--- src/rtl/demux_pkg.sv ---
// Shared definitions for the registered 1:4 demultiplexer and its round-robin pointer.
package demux_pkg;

  localparam int unsigned NCH  = 4;
  localparam int unsigned SELW = 2;

  typedef enum logic [1:0] {
    ST_EMPTY    = 2'd0,
    ST_PARTIAL  = 2'd1,
    ST_COMPLETE = 2'd2
  } frame_state_t;

  function automatic logic [NCH-1:0] onehot4(input logic [SELW-1:0] sel);
    logic [NCH-1:0] oh;
    oh      = '0;
    oh[sel] = 1'b1;
    return oh;
  endfunction

endpackage

--- src/rtl/rr_ptr.sv ---
// 2-bit wrap-around pointer with enable and synchronous clear.
module rr_ptr
  import demux_pkg::*;
(
  input  logic            clk,
  input  logic            rst,
  input  logic            en,
  input  logic            clr,
  output logic [SELW-1:0] ptr
);

  logic [SELW-1:0] ptr_q;
  logic [SELW-1:0] ptr_d;

  always_comb begin
    ptr_d = ptr_q;
    if (clr) begin
      ptr_d = '0;
    end else if (en) begin
      ptr_d = ptr_q + SELW'(1);
    end
  end

  always_ff @(posedge clk or posedge rst) begin
    if (rst) begin
      ptr_q <= '0;
    end else begin
      ptr_q <= ptr_d;
    end
  end

  assign ptr = ptr_q;

endmodule

--- src/rtl/demux1x4_seq.sv ---
// Registered 1:4 demultiplexer with manual or round-robin channel select,
// per-channel fill flags and a one-cycle frame-complete pulse.
module demux1x4_seq
  import demux_pkg::*;
#(
  parameter int unsigned W = 1
) (
  input  logic           clk,
  input  logic           rst,
  input  logic [W-1:0]   din,
  input  logic           valid,
  input  logic           auto,
  input  logic           s1,
  input  logic           s0,
  input  logic           clr,
  output logic [W-1:0]   o3,
  output logic [W-1:0]   o2,
  output logic [W-1:0]   o1,
  output logic [W-1:0]   o0,
  output logic [3:0]     filled,
  output logic           frame_done,
  output logic [1:0]     ptr
);

  logic [W-1:0]    ch_q [NCH];
  logic [W-1:0]    ch_d [NCH];
  logic [NCH-1:0]  filled_q;
  logic [NCH-1:0]  filled_d;
  logic            frame_done_q;
  logic            frame_done_d;
  frame_state_t    state_q;
  frame_state_t    state_d;

  logic [SELW-1:0] ptr_w;
  logic [SELW-1:0] tgt;
  logic [NCH-1:0]  fill_nxt;
  frame_state_t    frame_st;

  rr_ptr u_rr_ptr (
    .clk (clk),
    .rst (rst),
    .en  (valid & auto),
    .clr (clr),
    .ptr (ptr_w)
  );

  assign tgt = auto ? ptr_w : {s1, s0};

  always_comb begin
    ch_d         = ch_q;
    filled_d     = filled_q;
    state_d      = state_q;
    frame_done_d = 1'b0;
    fill_nxt     = (state_q == ST_EMPTY) ? onehot4(tgt) : (filled_q | onehot4(tgt));
    frame_st     = state_q;

    if (clr) begin
      for (int unsigned i = 0; i < NCH; i++) begin
        ch_d[i] = '0;
      end
      filled_d = '0;
      state_d  = ST_EMPTY;
    end else if (valid) begin
      ch_d[tgt] = din;
      frame_st  = (&fill_nxt) ? ST_COMPLETE : ST_PARTIAL;
      // COMPLETE is never registered: it folds straight back to EMPTY.
      if (frame_st == ST_COMPLETE) begin
        filled_d     = '0;
        frame_done_d = 1'b1;
        state_d      = ST_EMPTY;
      end else begin
        filled_d = fill_nxt;
        state_d  = ST_PARTIAL;
      end
    end
  end

  always_ff @(posedge clk or posedge rst) begin
    if (rst) begin
      for (int unsigned i = 0; i < NCH; i++) begin
        ch_q[i] <= '0;
      end
      filled_q     <= '0;
      frame_done_q <= 1'b0;
      state_q      <= ST_EMPTY;
    end else begin
      ch_q         <= ch_d;
      filled_q     <= filled_d;
      frame_done_q <= frame_done_d;
      state_q      <= state_d;
    end
  end

  assign o0         = ch_q[0];
  assign o1         = ch_q[1];
  assign o2         = ch_q[2];
  assign o3         = ch_q[3];
  assign filled     = filled_q;
  assign frame_done = frame_done_q;
  assign ptr        = ptr_w;

endmodule

--- config.mk ---
export PLATFORM = asap7
export DESIGN_NAME = demux1x4_seq
export DESIGN_NICKNAME = d
export VERILOG_FILES = /design/src/rtl/demux_pkg.sv /design/src/rtl/rr_ptr.sv /design/src/rtl/demux1x4_seq.sv
export SDC_FILE = /design/constraint.sdc
export NUM_CORES = 1
export LEC_CHECK = 0
export ABC_AREA = 1
export BUFFER_PORTS_ARGS = -buffer_cell BUFx4_ASAP7_75t_R
export CAP_MARGIN = 25
export CORE_MARGIN = 2.5
export CORE_UTILIZATION = 45
export CORNER = TC
export DETAILED_ROUTE_END_ITERATION = 12
export GPL_ROUTABILITY_DRIVEN = 1
export PLACE_DENSITY = 0.72
export REMOVE_ABC_BUFFERS = 1
export SLEW_MARGIN = 15
export SYNTH_ARGS = -nofsm -noshare
export SYNTH_HDL_FRONTEND = slang
export SYNTH_SLANG_ARGS = --single-unit
--- constraint.sdc ---
# times in ps, capacitances in fF
create_clock -name clk -period 349 [get_ports clk]
set_clock_uncertainty 15 [all_clocks]
set_input_delay 17.45 -clock clk [delete_from_list [all_inputs] [get_ports clk]]
set_output_delay 17.45 -clock clk [all_outputs]
set_load 2 [all_outputs]
==> impl_metrics.yaml, run 1 <==
setup_path:
  slowest_stage: "DFFASRHQNx1"
  arrival_ps: 244
  path_buf_inv: 0
  critical_path.top_delay_family: "flip-flops"
  cpPeakStageDelay_ps: 76
  critPathCapture: "filled[1]"
  r2r_start: "u_rr_ptr.ptr[1]"
  crit_top_cell: "OAI21x1"
  crit_path_start_kind: "register"
  rr_worst_depth: 6
  rrSetupSlack_ps: 114
  path_cells: "AND2x4, NOR2x2, OAI21x1, NAND2x1, OAI21x1, OAI21x1"
  cp-end-kind: "register"
  cp_max_fo: 5
  path_class: "reg -> reg"
  regToRegEndpoint: "filled[1]"
  worstSetupPathDepth: 6
  crit_required_ps: 357
  worstSetupStartpoint: "u_rr_ptr.ptr[1]"
sta:
  fin_ws_ps: 114
  final_max_slew_viol_count: 0
  fmax_mhz: 4250
  slew_headroom_pct: 68.0
  finalSetupViolCount: 0
  hold_violations: 0
  fin_setup_tns_ps: 0
  rsz0062_at_grt: "no"
  whs_ps: 4.33
  finalCritPeriodShare_pct: 67.5
  post-route-min-period_ps: 235
  tightest_slew_ps: 103
yosys:
  netlist_instances: 87
  yosysTopAreaCell: "DFFASRHQNx1"
  synth-seq-cells: 12
  syn-cell-area_um2: 11.1
  ys_top_cells_by_area: "DFFASRHQNx1 (41%), OAI21x1 (12%), NAND2x1 (11%)"
  ys_seq_area_share_pct: 41.2
  yosysTopAreaCellShare_pct: 41.2
  synth-warning-count: 1
  avgSynthCellArea_um2: 0.127
  ys_types: 16
power:
  swShare_pct: 34.9
  power.density_nw_per_um2: 5780
  power_frac_comb_pct: 29.3
  ir_drop_uv: 2180
  clock_power_share_pct: 37.4
  p_int_w: 0.0000558
  p_sw_w: 0.0000300
  power_leakage_nw: 10.8
  sequentialPowerShare_pct: 33.4
placement:
  portBuffers: 18
  dp.cells: 148
  dp_hpwl_um: 181
  place_ws_ps: 111
  gp_congestion: 0.486
finish:
  instances_no_fill: 156
  area_growth_pct: 34.2
  antenna_cells: 0
  nets: 131
  utilization_pct: 65.7
  drive_above_1_share_pct: 27.0
die:
  die_area_um2: 99.1
  io_pins: 19
  chipHeight_um: 9.96
  start_util_pct: 49.0
  coreArea_um2: 22.6
  fp-row-count: 17
  die_width_um: 9.96
routing:
  wl_per_cell_um: 1.38
  drc: 0
  drtIter0Drc: 13
  drt_pass1_iterations: 2
  ant_nets: 0
  vias_per_cell: 5.09
  wl_um: 215
  num_vias: 794
outcome:
  outcome: "finished, final reports clean"
grt:
  grt_max_degree: 13
  grt_pass1_vias: 807
  grt_pass1_wl_um: 367
  track_usage_pct: 2.87
  overflow: 0
cts:
  cts_max_level: 1
  clk_latency_ps: 40
  cts_made_buffers: 3
  cts_setup_buffers: 0
  cts_tree: "done"
  cts_num_sinks: 12
  clockBufferDepth: 2
  clockRootBuffer: "BUFx2"
  clkTransAtPathRegs_ps: 24
hold_path:
  hp-class: "in -> async"
run:
  max-cap-violations: 0
## worst min-delay path by stage
| stage | depth (start not counted) | startpoint | to | slack [ps] |
|---|---|---|---|---|
| after floorplan | 1 | rst | filled[0] | 6 |
| after global placement | 2 | rst | filled[2] | 37 |
| after detailed placement | 2 | rst | filled[2] | 37 |
| after CTS | 3 | rst | filled[2] | 5 |
| after global routing | 3 | rst | filled[3] | 3 |
| final | 3 | rst | filled[3] | 4 |
## synthesized netlist by cell type, drive strengths merged
cell type and count:
OAI22 4, DFFASRHQN 12, AND2 3, NOR2 6, TIEHI 1, OR3 9
BUF 2, AND3 2, OA21 2, NAND2 14, AO21 1, INV 20
OAI21 11
## per-layer routing
metal,vias up,wire (µm),part of all wire [%],GRT usage (%)
M3,25,103,48,5.66
M1,328,-,-,-
M7,-,0,0,0
M2,428,79,37,5.53
M6,0,0,0,0
M5,0,14,6.5,1.20
M4,13,17,7.9,1.59
## sequential cells by signal, indices dropped and copies added, names as in the netlist
signal        cells
filled            4
u_rr_ptr.ptr      2
frame_done        1
o0                1
o1                1
o2                1
o3                1
state_q           1
## worst min-delay path, stage by stage
cell	delay (ps)
BUFx2	15
BUFx4	24
INVx1	42
## per-stage QoR
stage / total power, W / instance area [µm²]
after floorplan: 0.0000460 / 11.3
after global placement: 0.0000539 / 14.1
after detailed placement: 0.0000542 / 14.1
after CTS: 0.0000867 / 14.8
after global routing: 0.0000894 / 14.8
final: 0.0000858 / 14.8
## area by class of cell
cell class | count | area [µm²]
Sequential cell | 12 | 4.55
Inverter | 20 | 0.875
Fill cell | 135 | 7.73
Clock buffer | 4 | 0.394
Multi-Input combinational cell | 52 | 5.37
Tie cell | 12 | 0.525
Tap cell | 34 | 0.991
Timing Repair Buffer | 22 | 2.13
## what timing repair did
action                    CTS  global route
hold endpoints to repair   17             0
hold buffers                4             0
gates resized for setup     0             0
## kinds of logic after synthesis
family	count (synthesis)	synth area share, %
DFF	12	41.2
other	1	0.396
AOI/OAI and AO/OA	18	19.5
and+or+nand+nor	34	29.0
buffers and inverters	22	9.89
## power groups by stage
| stage | Combinational (W) | Sequential (W) | Clock (W) |
|---|---|---|---|
| final | 0.0000251 | 0.0000286 | 0.0000320 |
| after global routing | 0.0000266 | 0.0000288 | 0.0000341 |
| after CTS | 0.0000254 | 0.0000286 | 0.0000327 |
| after detailed placement | 0.0000247 | 0.0000295 | 0 |
| after global placement | 0.0000245 | 0.0000294 | 0 |
| after floorplan | 0.0000168 | 0.0000292 | 0 |
## cells in the final DEF (no fill, tap or decap)
cell type,instances
OAI22x1,4
NOR2x2,2
TIEHIx1,12
OR3x1,9
BUFx2,7
AND2x4,2
INVx1,20
BUFx4,18
DFFASRHQNx1,12
AND2x2,1
NOR2x1,4
AO21x1,1
NAND2x1,14
BUFx8,1
AND3x1,2
OA21x2,2
OAI21x1,11
Power figures use the tool's default switching activity.
==> run 2, diff against run 1 <==
clock period = 225 ps   (was 349 ps; I/O delays follow)
==> impl_metrics.yaml, run 2 (synthesis results as in run 1) <==
outcome:
  outcome: "complete, but fails checks"
  violations: "negative setup slack"
routing:
  wl_m4_um: 20
  drtIter0Drc: 17
  drt_pass1_iterations: 2
  routed-wl-m3_um: 112
  ant_nets: 0
  drc: 0
  num_vias: 844
  m2_length_um: 82
  vias_per_cell: 5.28
  wl_um: 228
  wl_per_cell_um: 1.43
sta:
  tightest_slew_ps: 102
  hold_violations: 0
  finalSetupViolCount: 5
  whs_ps: 0.170
  fmax_mhz: 4330
  final_max_slew_viol_count: 0
  rsz0062_at_grt: "yes"
  post-route-min-period_ps: 231
  finalCritPeriodShare_pct: 103
  slew_headroom_pct: 68.2
  fin_ws_ps: -6.05
setup_path:
  crit_required_ps: 232
  rrSetupSlack_ps: -6
  cp_max_fo: 5
  crit_path_start_kind: "register"
  path_class: "reg -> reg"
  arrival_ps: 238
  cp-end-kind: "register"
grt:
  overflow: 0
  track_usage_pct: 3.00
  grt_pass1_vias: 833
  grt_max_degree: 13
  grt_pass1_wl_um: 380
power:
  power_leakage_nw: 11.2
  power.density_nw_per_um2: 7930
  ir_drop_uv: 2840
placement:
  dp_hpwl_um: 190
  dpl-instance-area_um2: 14.4
  dp.cells: 151
  gp_congestion: 0.487
  portBuffers: 18
die:
  die_area_um2: 99.1
  die_width_um: 9.96
  chipHeight_um: 9.96
  fp-row-count: 17
  start_util_pct: 49.0
  coreArea_um2: 22.6
  io_pins: 19
cts:
  cts_tree: "done"
  clk_latency_ps: 40
  cts_max_level: 1
  cts_made_buffers: 3
  clockBufferDepth: 2
  clockRootBuffer: "BUFx2"
  clkTransAtPathRegs_ps: 22
  cts_num_sinks: 12
finish:
  multi_input_area_um2: 5.37
  instances_no_fill: 160
  utilization_pct: 66.9
  area_growth_pct: 36.5
  seq_area_um2: 4.55
  final_cell_mix: "INVx1 (19), BUFx4 (18), NAND2x1 (14)"
  largest_reg_flops: 4
  stdcell_area_um2: 15.1
  fill_cells: 135
  drive_above_1_share_pct: 30.2
  nets: 136
  antenna_cells: 0
  final_common_cell: "INVx1"
run:
  max-cap-violations: 0
hold_path:
  hp-class: "in -> async"
-- run 2: cell count changes in the layout (fill, tap and decap cells not counted), sizes merged --
| cell | change |
|---|---|
| BUF | +4 |
-- run 2: where the power goes --
part | leakage (nW) | internal (W) | switching [W]
sequential | 1.78 | 0.0000422 | 0.00000236
clock | 0.205 | 0.0000138 | 0.0000196
combinational | 9.21 | 0.0000179 | 0.0000237
total | 11.2 | 0.0000739 | 0.0000457
-- run 2: path summary, 6_finish.rpt --
| check | endpoint | start | cells past startpoint |
|---|---|---|---|
| worst min register to register | o3 | o3 | 1 |
| worst max register to register | filled[1] | u_rr_ptr.ptr[0] | 6 |
| max in group asynchronous | filled[0] | rst | 3 |
| worst min-delay path | o2 | rst | 3 |
| min in group clk | filled[2] | valid | 4 |
| worst max-delay path | filled[1] | u_rr_ptr.ptr[0] | 6 |
-- run 2: cell type report --
cell class                      count  area share (%)
Multi-Input combinational cell     52            35.6
Sequential cell                    12            30.1
Timing Repair Buffer               27            16.9
Tap cell                           34            6.57
Inverter                           20            5.89
Tie cell                           12            3.48
Clock buffer                        3            1.45
-- run 2: routing by layer --
layer | global-route usage (%) | vias up | part of all wire [%]
M6 | 0 | 0 | 0
M7 | 0 | - | 0
M5 | 1.45 | 0 | 5.7
M4 | 1.59 | 16 | 8.8
M2 | 5.71 | 459 | 36
M1 | - | 337 | -
M3 | 5.90 | 32 | 49
-- run 2: what timing repair did --
item | in CTS | in global routing
pin swaps | 6 | 1
hold buffers | 4 | 1
hold endpoints to repair | 17 | 3
setup buffers | 0 | 1
endpoints found under the setup margin | 5 | 6
resized for setup | 1 | 0
-- run 2: per-stage QoR --
step / setup slack, ps / total power, W / setup TNS [ps]
floorplan: -1.74 / 0.0000714 / -7.33
global placement: -10.0 / 0.0000850 / -42.6
detailed placement: -10.7 / 0.0000855 / -49.3
CTS: -5.86 / 0.000119 / -24.4
global route: -14.6 / 0.000126 / -74.0
finish: -6.05 / 0.000120 / -23.9
-- run 2: critical path, stage by stage (launching register included) --
cell	delay, ps
DFFASRHQNx1	73
AND2x4	29
NOR2x2	14
OAI21x1	14
NAND2x1	22
OAI21x1	27
OAI21x1	19
